<file path="config.mk">
export PLATFORM = ihp-sg13g2
export DESIGN_NAME = execute_stage
export DESIGN_NICKNAME = d
export VERILOG_FILES = /design/src/rtl/y86_pkg.sv /design/src/rtl/alu.sv /design/src/rtl/cond_eval.sv /design/src/rtl/execute_stage.sv
export SDC_FILE = /design/constraint.sdc
export NUM_CORES = 1
export LEC_CHECK = 0
export ABC_AREA = 1
export BUFFER_PORTS_ARGS = -buffer_cell sg13g2_buf_2
export CORE_MARGIN = 20
export CORE_UTILIZATION = 51
export CTS_CLUSTER_SIZE = 4
export DETAILED_ROUTE_END_ITERATION = 16
export GPL_ROUTABILITY_DRIVEN = 1
export PLACE_DENSITY_LB_ADDON = 0.3
export SLEW_MARGIN = 15
export SYNTH_ARGS = -nofsm -noshare
export SYNTH_HDL_FRONTEND = slang
export SYNTH_SLANG_ARGS = --single-unit
export TNS_END_PERCENT = 30
</file>
<file path="constraint.sdc">
create_clock -name clk -period 5.3 [get_ports clk]
set_clock_uncertainty 0.2 [all_clocks]
set_input_delay 1.06 -clock clk [delete_from_list [all_inputs] [get_ports clk]]
set_output_delay 1.06 -clock clk [all_outputs]
set_load 0.1 [all_outputs]
</file>
<file path="src/rtl/y86_pkg.sv">
// Shared Y86-64 encodings: instruction codes, status codes, register sentinel
// and the ALU function select.
package y86_pkg;
  localparam logic [3:0] I_HALT   = 4'h0;
  localparam logic [3:0] I_NOP    = 4'h1;
  localparam logic [3:0] I_RRMOVQ = 4'h2;
  localparam logic [3:0] I_IRMOVQ = 4'h3;
  localparam logic [3:0] I_RMMOVQ = 4'h4;
  localparam logic [3:0] I_MRMOVQ = 4'h5;
  localparam logic [3:0] I_OPQ    = 4'h6;
  localparam logic [3:0] I_JXX    = 4'h7;
  localparam logic [3:0] I_CALL   = 4'h8;
  localparam logic [3:0] I_RET    = 4'h9;
  localparam logic [3:0] I_PUSHQ  = 4'hA;
  localparam logic [3:0] I_POPQ   = 4'hB;

  localparam logic [2:0] S_AOK = 3'd1;
  localparam logic [2:0] S_HLT = 3'd2;
  localparam logic [2:0] S_ADR = 3'd3;
  localparam logic [2:0] S_INS = 3'd4;

  localparam logic [3:0] RNONE = 4'hF;

  typedef enum logic [1:0] {
    ALU_ADD = 2'd0,
    ALU_SUB = 2'd1,
    ALU_AND = 2'd2,
    ALU_XOR = 2'd3
  } alufun_e;
endpackage

</file>
<file path="src/rtl/alu.sv">
// W-bit wrap-around ALU; SUB is b - a so that subq rA,rB yields valB - valA.
module alu
  import y86_pkg::*;
#(
  parameter int W = 64
) (
  input  logic [1:0]   control,
  input  logic [W-1:0] a,
  input  logic [W-1:0] b,
  output logic [W-1:0] out,
  output logic         overflow
);
  always_comb begin
    out      = '0;
    overflow = 1'b0;
    case (alufun_e'(control))
      ALU_ADD: begin
        out      = b + a;
        overflow = (a[W-1] == b[W-1]) && (out[W-1] != a[W-1]);
      end
      ALU_SUB: begin
        out      = b - a;
        overflow = (a[W-1] != b[W-1]) && (out[W-1] != b[W-1]);
      end
      ALU_AND: out = a & b;
      ALU_XOR: out = a ^ b;
      default: out = '0;
    endcase
  end
endmodule

</file>
<file path="src/rtl/cond_eval.sv">
// Jump/cmov condition from ifun and the current condition codes.
module cond_eval (
  input  logic [3:0] ifun,
  input  logic       zf,
  input  logic       sf,
  input  logic       of,
  output logic       cnd
);
  logic lt;
  assign lt = sf ^ of;

  always_comb begin
    cnd = 1'b0;
    case (ifun)
      4'd0: cnd = 1'b1;
      4'd1: cnd = lt | zf;
      4'd2: cnd = lt;
      4'd3: cnd = zf;
      4'd4: cnd = ~zf;
      4'd5: cnd = ~lt;
      4'd6: cnd = ~lt & ~zf;
      default: cnd = 1'b0;
    endcase
  end
endmodule

</file>
<file path="src/rtl/execute_stage.sv">
// Y86-64 execute stage: operand select, ALU, condition codes, cmov squash
// and the M pipeline register.
module execute_stage
  import y86_pkg::*;
#(
  parameter int W = 64
) (
  input  logic         clk,
  input  logic         rst,
  input  logic [2:0]   E_stat,
  input  logic [3:0]   E_icode,
  input  logic [3:0]   E_ifun,
  input  logic [W-1:0] E_valA,
  input  logic [W-1:0] E_valB,
  input  logic [W-1:0] E_valC,
  input  logic [3:0]   E_dstE,
  input  logic [3:0]   E_dstM,
  input  logic [2:0]   m_stat,
  input  logic [2:0]   W_stat,
  input  logic         M_bubble,
  output logic [W-1:0] e_valE,
  output logic [3:0]   e_dstE,
  output logic         e_Cnd,
  output logic [2:0]   M_stat,
  output logic [3:0]   M_icode,
  output logic         M_Cnd,
  output logic [W-1:0] M_valE,
  output logic [W-1:0] M_valA,
  output logic [3:0]   M_dstE,
  output logic [3:0]   M_dstM,
  output logic         cc_zf,
  output logic         cc_sf,
  output logic         cc_of
);
  logic [W-1:0] alu_a, alu_b;
  alufun_e      alufun;
  logic         alu_ovf;
  logic         set_cc;

  always_comb begin
    alu_a = '0;
    alu_b = '0;
    case (E_icode)
      I_RRMOVQ, I_OPQ:              alu_a = E_valA;
      I_IRMOVQ, I_RMMOVQ, I_MRMOVQ: alu_a = E_valC;
      I_CALL, I_PUSHQ:              alu_a = {{(W-4){1'b1}}, 4'h8};
      I_RET, I_POPQ:                alu_a = W'(8);
      default:                      alu_a = '0;
    endcase
    case (E_icode)
      I_RMMOVQ, I_MRMOVQ, I_OPQ, I_CALL, I_PUSHQ, I_RET, I_POPQ: alu_b = E_valB;
      default: alu_b = '0;
    endcase
    alufun = (E_icode == I_OPQ) ? alufun_e'(E_ifun[1:0]) : ALU_ADD;
  end

  alu #(.W(W)) u_alu (
    .control  (alufun),
    .a        (alu_a),
    .b        (alu_b),
    .out      (e_valE),
    .overflow (alu_ovf)
  );

  // Condition codes
  logic cc_zf_q, cc_sf_q, cc_of_q;
  logic cc_zf_d, cc_sf_d, cc_of_d;

  assign set_cc = (E_icode == I_OPQ) && (m_stat == S_AOK) && (W_stat == S_AOK) && !rst;

  always_comb begin
    cc_zf_d = cc_zf_q;
    cc_sf_d = cc_sf_q;
    cc_of_d = cc_of_q;
    if (set_cc) begin
      cc_zf_d = (e_valE == '0);
      cc_sf_d = e_valE[W-1];
      cc_of_d = ((alufun == ALU_ADD) || (alufun == ALU_SUB)) ? alu_ovf : 1'b0;
    end
  end

  always_ff @(posedge clk) begin
    if (rst) begin
      cc_zf_q <= 1'b1;
      cc_sf_q <= 1'b0;
      cc_of_q <= 1'b0;
    end else begin
      cc_zf_q <= cc_zf_d;
      cc_sf_q <= cc_sf_d;
      cc_of_q <= cc_of_d;
    end
  end

  // Conditions are evaluated against the CC before this cycle's update lands.
  cond_eval u_cond (
    .ifun (E_ifun),
    .zf   (cc_zf_q),
    .sf   (cc_sf_q),
    .of   (cc_of_q),
    .cnd  (e_Cnd)
  );

  assign e_dstE = ((E_icode == I_RRMOVQ) && !e_Cnd) ? RNONE : E_dstE;

  // M pipeline register; reset and bubble both load the NOP bubble.
  logic [2:0]   m_stat_q;
  logic [3:0]   m_icode_q, m_dstE_q, m_dstM_q;
  logic         m_cnd_q;
  logic [W-1:0] m_valE_q, m_valA_q;

  always_ff @(posedge clk) begin
    if (rst || M_bubble) begin
      m_stat_q  <= S_AOK;
      m_icode_q <= I_NOP;
      m_cnd_q   <= 1'b0;
      m_valE_q  <= '0;
      m_valA_q  <= '0;
      m_dstE_q  <= RNONE;
      m_dstM_q  <= RNONE;
    end else begin
      m_stat_q  <= E_stat;
      m_icode_q <= E_icode;
      m_cnd_q   <= e_Cnd;
      m_valE_q  <= e_valE;
      m_valA_q  <= E_valA;
      m_dstE_q  <= e_dstE;
      m_dstM_q  <= E_dstM;
    end
  end

  assign M_stat  = m_stat_q;
  assign M_icode = m_icode_q;
  assign M_Cnd   = m_cnd_q;
  assign M_valE  = m_valE_q;
  assign M_valA  = m_valA_q;
  assign M_dstE  = m_dstE_q;
  assign M_dstM  = m_dstM_q;
  assign cc_zf   = cc_zf_q;
  assign cc_sf   = cc_sf_q;
  assign cc_of   = cc_of_q;
endmodule

</file>
==> results of run 1 <==
placed cells by master (no fill, tap or decap), drive strengths merged, types with 38 or more instances in the layout:
cell / instances
a21oi: 231
a221oi: 74
and2: 38
buf: 1602
dfrbpq: 147
inv: 328
nand2: 487
nand3: 147
nor2: 297
nor2b: 132
nor3: 53
o21ai: 103
tiehi: 147
where the power goes:
group	switching (mW)	total, mW	internal [mW]
clock network	0.541	1.45	0.906
registers	0.0142	1.57	1.56
logic	1.46	2.34	0.882
total	2.01	5.35	3.34
repair_timing:
action | in CTS | in global routing
setup buffers | 645 | 147
pin swaps | 57 | 90
setup endpoints to repair | 38 | 69
hold buffers | 0 | 0
resized for setup | 130 | 213
cells by family after synthesis:
family | count (synthesis) | share of synthesized area
buf+inv | 421 | 0.123
simple gates | 1205 | 0.409
flops | 147 | 0.279
xor+xnor | 17 | 0.00956
compound gates | 451 | 0.180
other cells | 1 | 0.000281
per-stage QoR:
| stage | TNS, ps | hold slack (ps) | std cells | util |
|---|---|---|---|---|
| finish | -48600 | 222 | 3897 | 0.873 |
| global route | -54600 | 250 | 3897 | 0.873 |
| CTS | -21410 | 219 | 4119 | 0.887 |
| detailed placement | -16360 | 170 | 3416 | 0.749 |
| global placement | -11000 | 141 | 3416 | 0.749 |
| floorplan | -7400 | 408 | 2388 | - |
synth_stat cells, drive strengths merged:
cell / n
dfrbpq: 147
tiehi: 1
and3: 9
a22oi: 33
nand2: 487
a221oi: 74
and2: 38
nand3: 147
buf: 106
a21oi: 231
xnor2: 15
nor4: 8
nand2b: 26
nor2b: 132
nor2: 297
nand3b: 6
nor3: 53
inv: 315
o21ai: 103
nand4: 2
xor2: 2
a21o: 10
layout make-up:
type | count | area share
clock buffers | 49 | 0.0350
clock inverters | 13 | 0.00165
inverters | 315 | 0.0453
multi-input cells | 1673 | 0.374
flip-flops and latches | 147 | 0.167
tie cells | 147 | 0.0248
repair buffers | 1553 | 0.351
how the worst max path moves through the flow:
stage	from	endpoint	slack (ps)	cells after the start
3_5_place_dp	E_icode[1]	e_valE[58]	-790	60
4_1_cts	E_icode[1]	e_valE[63]	-660	62
6_report	E_icode[2]	e_valE[61]	-1410	55
5_1_grt	E_icode[2]	e_valE[58]	-1520	58
3_3_place_gp	E_icode[1]	e_valE[61]	-590	58
2_1_floorplan	E_icode[3]	e_valE[48]	-620	52
sequential cells by signal (all words and copies together), names as in the netlist, 3 cells and up:
name,flops
M_dstE,4
M_dstM,4
M_icode,4
M_stat,3
M_valA,64
M_valE,64
per-layer routing:
metal   track usage  part of all wire  vias up
Metal5      0.00247             0.017        -
Metal4        0.148              0.26      406
Metal3        0.294              0.34     3987
Metal2        0.580              0.39    11800
Metal1            -                 -    10500
worst max-delay path: cells and delay by family:
kind / cells / cell delay (ps)
and+or+nand+nor: 47 / 3350
AOI/OAI and AO/OA: 4 / 560
buffers and inverters: 4 / 420
==> out/results.tsv, run 1 <==
metric	value	unit
place.gp.congestion	0.561	
holdPathEnd	cc_zf$_SDFFE_PP1P_	
clkTransAtPathRegs	30	ps
crit_path_max_incr_delay	240	ps
firstDrtPassIters	6	
synth_cells	2242	
nets	4106	
drive_gt1_frac	0.290	
cts_tree	built	
multi_input_area	0.0161	sq mm
avgSynthCellArea	11.5	sq um
cts_buffer_depth	3	
layout_setup_ws	-1410	ps
grt_first_pass_wirelength	193	mm
worst_r2r_endpoint	M_dstE[3]$_SDFF_PP1_	
max_slew_margin	0.821	
reg2reg_depth	7	
routed_wl	138	mm
fp.dieW	265	um
syn_area	0.0258	sq mm
port_buffers	435	
cts_buffers	49	
violations	fanout limit, setup timing	
postRouteAntennaNets	0	
antenna_found_initial	0	
hold_path.class	reg -> reg	
routed_via_density	6.86	
dr_wl_metal3	46.7	mm
crit_path_frequent_cell	nand2_2	
grt_usage	0.244	
fillCellCount	1456	
tap_cells	0	
ioPinCount	436	
critPathArrivalTime	5450	ps
grt_pass1_vias	24800	
fin_crit	6710	ps
routedWlPerCell	35.3	um
worstHoldStart	cc_zf$_SDFFE_PP1P_	
chipHeight	265	um
cp-start-kind	primary input	
cts_root_buf	buf_8	
antenna_cells	0	
coreArea	0.0493	sq mm
power_density	124	mW/mm^2
yosysTopAreaCellShare	0.279	
ys_seq_area_frac	0.279	
num_vias	26700	
vdd_drop_max	4240	uV
place_worst_setup_slack	-789	ps
layout.area.seq	0.00720	sq mm
final_hold_viol_count	0	
drtIter0Drc	3830	
synthDistinctLibCells	35	
dp_hpwl	73.7	mm
metal2_length	53.5	mm
placed_area	0.0369	sq mm
critical_path_class	in -> out	
grt_max_degree	17	
clk_latency	380	ps
hold_depth	2	
power	5.35	mW
cts_sinks	147	
crit_slowest_cell	o21ai_1	
final_area	0.0430	sq mm
slew_viol_final	0	
die_area	0.0702	sq mm
post-route-period-util	1.27	
htreeDepth	5	
setup_violations	63	
status	finished with violations	
yosys_warnings	1	
rsz0062_at_grt	yes	
drv_fanout	1	
worst_r2r_startpoint	cc_sf$_SDFFE_PP0P_	
wl_metal4	35.2	mm
required	4040	ps
start_util	0.524	
area.growth.synth_to_final	66.6	%
end_kind	output port	
ff2ff_setup_slack	3710	ps
crit_fanout	3	
drc	0	
ys_seq_elements	147	
synthTopCellsByArea	dfrbpq_1, nand2_1, nand2_2	
maxCapViolations	0	
overflow	0	
fmax	149	MHz
rows	58	
synth_top_area_cell	dfrbpq_1	
p_leak	883	nW
tightest_slew	449	ps
Power figures use the tool's default switching activity.
==> inputs of run 2 (changes only) <==
Settings changed: ABC_AREA 1 to not set, CORE_UTILIZATION 51 to 54.
==> out/results.tsv, run 2 <==
metric	value	unit	change
status	finished with violations		unchanged
violations	fanout limit, setup timing		unchanged
post-route-period-util	1.07		was 1.27
final_hold_viol_count	0		unchanged
setup_tns	-4950	ps	was -48600 ps
ys.flop_type	dfrbpq_1		unchanged
cts_buffer_depth	3		unchanged
dp_hpwl	131	mm	was 73.7 mm
cts_tree	built		unchanged
startpoint	E_icode[0]		was E_icode[2]
antenna_cells	0		unchanged
vdd_drop_max	3010	uV	was 4240 uV
fin_crit	5680	ps	was 6710 ps
synth.most_common_cell	o21ai_1		was nand2_1
antenna_found_initial	0		unchanged
avgSynthCellArea	11.3	sq um	was 11.5 sq um
drv_fanout	1		unchanged
tightest_slew	409	ps	was 449 ps
top_layer	Metal5		unchanged
synth_commonest_cells	o21ai_1, nand2_1, a21oi_1		was nand2_1, nor2_1, inv_1
cts_buffers	49		unchanged
p_leak	1530	nW	was 883 nW
drtIter0Drc	4839		was 3830
crit_fanout	8		was 3
ys_seq_area_frac	0.174		was 0.279
synth_comb_area_leader	simple AND/OR/NAND/NOR gates		unchanged
hold_path.class	reg -> reg		unchanged
yosys_warnings	1		unchanged
final_cell_mix	buf_1, buf_2, o21ai_1, nand2_1, nor2_1		was buf_1, buf_2, nand2_2, inv_1, nor2_1
ys_seq_elements	147		unchanged
wl_metal4	32.7	mm	was 35.2 mm
fillCellCount	3087		was 1456
firstDrtPassIters	5		was 6
fp.dieW	317	um	was 265 um
clkTransAtPathRegs	30	ps	about the same
overflow	0		unchanged
power	6.07	mW	was 5.35 mW
grt_pass1_vias	32100		was 24800
critPathArrivalTime	4420	ps	was 5450 ps
cts_root_buf	buf_8		unchanged
required	4040	ps	about the same
chipHeight	317	um	was 265 um
dr_wl_metal3	74.1	mm	was 46.7 mm
power_density	103	mW/mm^2	was 124 mW/mm^2
nets	5553		was 4106
synthDistinctLibCells	40		was 35
holdWs	163	ps	was 222 ps
synth-simple-area-share	0.357		was 0.409
maxCapViolations	0		unchanged
synth_compound_area_frac	0.264		was 0.180
tap_cells	0		unchanged
postRouteAntennaNets	0		unchanged
rows	72		was 58
synthMuxAreaShare	0.0105		was 0
drive_gt1_frac	0.188		was 0.290
fin_util	0.787		was 0.873
synth-xor-area-share	0.0485		was 0.00956
area.growth.synth_to_final	43.1	%	was 66.6%
grt_usage	0.208		was 0.244
htreeDepth	5		unchanged
critical_path_class	in -> out		unchanged
coreArea	0.0751	sq mm	was 0.0493 sq mm
die_area	0.100	sq mm	was 0.0702 sq mm
final_common_cell	buf_1		unchanged
synth_cells	3645		was 2242
end_kind	output port		unchanged
max_slew_margin	0.837		was 0.821
drc	0		unchanged
yosysTopAreaCellShare	0.174		was 0.279
grt_first_pass_wirelength	238	mm	was 193 mm
syn_area	0.0413	sq mm	was 0.0258 sq mm
clk_latency	390	ps	was 380 ps
num_vias	37000		was 26700
port_buffers	435		unchanged
cp-start-kind	primary input		unchanged
routed_via_density	6.92		was 6.86
worst_r2r_startpoint	cc_sf$_SDFFE_PP0P_		unchanged
worstHoldStart	cc_of$_SDFFE_PP0P_		was cc_zf$_SDFFE_PP1P_
grt_max_degree	17		unchanged
synthTopCellsByArea	dfrbpq_1, o21ai_1, a21oi_1		was dfrbpq_1, nand2_1, nand2_2
routed_wl	177	mm	was 138 mm
routedWlPerCell	33.2	um	was 35.3 um
place.gp.congestion	0.610		was 0.561
fmax	176	MHz	was 149 MHz
start_util	0.550		was 0.524
metal2_length	66.1	mm	was 53.5 mm
layout_setup_ws	-376	ps	was -1410 ps
setup_violations	31		was 63
cts_sinks	147		unchanged
slew_viol_final	0		unchanged
ioPinCount	436		unchanged
rsz0062_at_grt	yes		unchanged
place_worst_setup_slack	-376	ps	was -789 ps
synth_top_area_cell	dfrbpq_1		unchanged
run 2: changes by cell type after synthesis, moves of 73 or more:
cell,before,now
xnor2_1,15,109
nand3b_1,6,99
nand2_2,186,5
buf_1,68,299
and2_1,38,174
buf_2,8,115
inv_1,261,188
a21o_1,10,117
a22oi_1,33,115
a21oi_1,220,311
o21ai_1,103,337
nor3_1,30,153
a221oi_1,74,148
run 2: timing repair:
item | in CTS | in global routing
resized for setup | 151 | 170
setup buffers | 162 | 160
endpoints found under the setup margin | 28 | 47
cloned | 0 | 0
pin swaps | 122 | 167
hold buffers | 0 | 0
run 2: kinds of logic (layout without fill, tap and decap cells):
group | Yosys count | after routing
buf+inv | 691 | 2244
mux | 24 | 24
xor+xnor | 138 | 138
simple gates | 1607 | 1607
other cells | 1 | 147
compound gates | 1037 | 1037
flops | 147 | 147
run 2: power by group:
group	internal [mW]	total, mW	switching [mW]
sequential	1.56	1.58	0.0116
combinational	1.22	3.11	1.89
clock	0.906	1.38	0.476
total	3.69	6.07	2.38
run 2: final cells by class:
cell class                 count  area (sq um)  share of cell area
clock buffer                  49          1500              0.0255
clock inverter                13          70.8             0.00120
inverter                     189          1050              0.0177
multi-input combinational   2806         28700               0.486
sequential                   147          7200               0.122
tie                          147          1070              0.0181
timing repair buffer        1993         19500               0.329
run 2: path summary, 6_finish.rpt:
check / cells past startpoint / to / slack (ps)
worst min-delay path: 2 / cc_of$_SDFFE_PP0P_ / 160
worst min register to register: 2 / cc_of$_SDFFE_PP0P_ / 160
worst max register to register: 8 / M_dstE[1]$_SDFF_PP1_ / 3800
worst max-delay path: 26 / e_valE[60] / -380
run 2: critical path, stage by stage:
cell      delay [ps]
buf_8             60
buf_8            100
nor2b_2           90
buf_8            110
a21o_1           150
a22oi_1          180
buf_2            150
nand2_2           50
a221oi_1         220
nand2_1          140
a21o_1           150
a221oi_1         260
buf_2            150
a221oi_1          70
buf_2            110
or3_1            150
and3_2           130
o21ai_1          200
buf_1            120
nand3_1          100
o21ai_1           90
xnor2_1          150
buf_1            100
o21ai_1          100
buf_4            140
buf_16            90
run 2: per-layer routing:
metal   vias to the layer above  GRT usage
Metal4                      403     0.0491
Metal1                    16000          -
Metal2                    16200      0.456
Metal5                        -    0.00985
Metal3                     4370      0.334
run 2: through the flow:
stage               area (sq um)  instances
finish                     59100       5344
global route               59100       5344
CTS                        57200       5210
detailed placement         53700       4988
global placement           53700       4988
floorplan                  42400       3791
==> inputs of run 3 (changes only) <==
Settings changed: ABC_AREA set to 1.
Clock period 5.3 ns to 5.65 ns, I/O delays scaled along.
==> out/results.tsv, run 3 (synthesis gave the netlist of run 1 again) <==
metric	value	unit	change
grt_first_pass_wirelength	178	mm	was 238 mm
drv_fanout	1		unchanged
rsz0062_at_grt	yes		unchanged
holdPathEnd	cc_sf$_SDFFE_PP0P_		was cc_of$_SDFFE_PP0P_
ioPinCount	436		unchanged
routed_via_density	7.15		was 6.92
cts_tree	built		unchanged
critPathArrivalTime	7390	ps	was 4420 ps
crit_slowest_cell	nor2_1		was a221oi_1
crit_fanout	5		was 8
num_vias	27400		was 37000
critical_path_class	in -> reg		was in -> out
nets	4040		was 5553
vdd_drop_max	4380	uV	was 3010 uV
clk_latency	390	ps	about the same
cp_num_buf_inv	21		was 10
wl_metal4	38.8	mm	was 32.7 mm
cts_buffer_depth	3		unchanged
fp.dieW	259	um	was 317 um
required	5720	ps	was 4040 ps
routed_wl	140	mm	was 177 mm
cts_root_buf	buf_8		unchanged
cp-start-kind	primary input		unchanged
crit_family	simple AND/OR/NAND/NOR gates		was compound AO/OA/AOI/OAI gates
overflow	0		unchanged
rows	57		was 72
tightest_slew	551	ps	was 409 ps
top_layer	Metal5		unchanged
routedWlPerCell	36.4	um	was 33.2 um
start_util	0.549		was 0.550
grt_max_degree	17		unchanged
final_hold_viol_count	0		unchanged
die_area	0.0669	sq mm	was 0.100 sq mm
layout_setup_ws	-1670	ps	was -376 ps
slew_viol_final	0		unchanged
fmax	137	MHz	
clkTransAtPathRegs	40	ps	was 30 ps
max_slew_margin	0.780		was 0.837
holdWs	232	ps	was 163 ps
cts_sinks	147		unchanged
coreArea	0.0471	sq mm	was 0.0751 sq mm
worst_r2r_endpoint	M_dstE[1]$_SDFF_PP1_		unchanged
final_cell_mix	buf_1, buf_2, nand2_2, nor2_1, inv_1		was buf_1, buf_2, o21ai_1, nand2_1, nor2_1
drc	0		unchanged
firstDrtPassIters	9		was 5
p_leak	814	nW	was 1530 nW
hold_depth	2		unchanged
area.growth.synth_to_final	61.3	%	was 43.1%
maxCapViolations	0		unchanged
port_buffers	435		unchanged
dr_wl_metal3	45.3	mm	was 74.1 mm
setup_violations	71		was 31
antenna_found_initial	0		unchanged
crit_path_max_incr_delay	270	ps	was 260 ps
worst_r2r_startpoint	cc_of$_SDFFE_PP0P_		was cc_sf$_SDFFE_PP0P_
postRouteAntennaNets	0		unchanged
violations	fanout limit, setup timing		unchanged
place.gp.congestion	0.549		was 0.610
antenna_cells	0		unchanged
status	finished with violations		unchanged
end_kind	flop		was output port
post-route-period-util	1.30		
chipHeight	259	um	was 317 um
grt_usage	0.239		was 0.208
drive_gt1_frac	0.270		was 0.188
reg2reg_depth	7		was 8
dp_hpwl	72.5	mm	was 131 mm
grt_pass1_vias	22900		was 32100
fillCellCount	1306		was 3087
hold_path.class	reg -> reg		unchanged
final_common_cell	buf_1		unchanged
cts_buffers	49		unchanged
htreeDepth	5		unchanged
worstHoldStart	cc_sf$_SDFFE_PP0P_		was cc_of$_SDFFE_PP0P_
tap_cells	0		unchanged
fin_crit	7320	ps	
ff2ff_setup_slack	3900	ps	was 3800 ps
metal2_length	51.4	mm	was 66.1 mm
power	4.89	mW	was 6.07 mW
drtIter0Drc	4396		was 4839
power_density	117	mW/mm^2	was 103 mW/mm^2
-- run 3: cell types whose count changed in the layout (fill, tap and decap cells not counted), sizes merged, moves of 69 or more --
cell    previous run  this run
buf             2042      1536
nor3             162        53
a22oi            115        33
a221oi           148        74
nand3b            99         6
and2             174        38
nand2            318       487
a21o             117        10
o21ai            337       103
xnor2            109        15
nor2b             63       132
inv              202       328
a21oi            320       231
-- run 3: worst reg2reg max path, stage delays in order, from the launching register on --
cell,delay (ps)
dfrbpq_1,290
xor2_1,190
o21ai_1,170
a21o_1,140
nor2_1,50
inv_1,70
nand3_1,290
nand3_1,200
-- run 3: worst max path at each step --
stage / from / end / slack, ps / cells past startpoint
finish: E_icode[3] / cc_zf$_SDFFE_PP1P_ / -1670 / 62
global route: E_icode[3] / cc_zf$_SDFFE_PP1P_ / -1620 / 63
CTS: E_icode[1] / e_valE[63] / -470 / 62
detailed placement: E_icode[1] / e_valE[63] / -550 / 59
global placement: E_icode[1] / e_valE[63] / -370 / 59
floorplan: E_icode[3] / e_valE[48] / -410 / 52
-- run 3: repair_timing --
action / CTS / global route
endpoints found under the setup margin: 31 / 63
setup buffers: 433 / 152
resized for setup: 98 / 131
pin swaps: 47 / 92
hold buffers: 0 / 0
-- run 3: routing by layer --
metal / up-vias / global-route usage
Metal3: 4285 / 0.284
Metal4: 794 / 0.143
Metal2: 11900 / 0.571
Metal1: 10400 / -
Metal5: - / 0.00392
-- run 3: power by group --
| part | switching [mW] | internal, mW |
|---|---|---|
| Combinational | 1.33 | 0.710 |
| Sequential | 0.0142 | 1.46 |
| Clock | 0.525 | 0.850 |
| Total | 1.87 | 3.02 |
-- run 3: per-stage QoR --
step	setup WS [ps]	setup TNS [ps]	utilization	cells	area (sq um)
floorplan	-406	-2550	-	2388	26900
global placement	-368	-4870	0.760	3318	35800
detailed placement	-551	-9150	0.760	3318	35800
CTS	-467	-11960	0.870	3812	40900
global route	-1620	-55970	0.885	3831	41600
finish	-1670	-54460	0.885	3831	41600
-- run 3: layout make-up --
| type | count | area, sq um | share of cell area |
|---|---|---|---|
| Clock buffer | 49 | 1500 | 0.0361 |
| Clock inverter | 13 | 70.8 | 0.00170 |
| Inverter | 315 | 1900 | 0.0456 |
| Multi-Input combinational cell | 1673 | 16000 | 0.384 |
| Sequential cell | 147 | 7200 | 0.173 |
| Tie cell | 147 | 1070 | 0.0256 |
| Timing Repair Buffer | 1487 | 13900 | 0.334 |
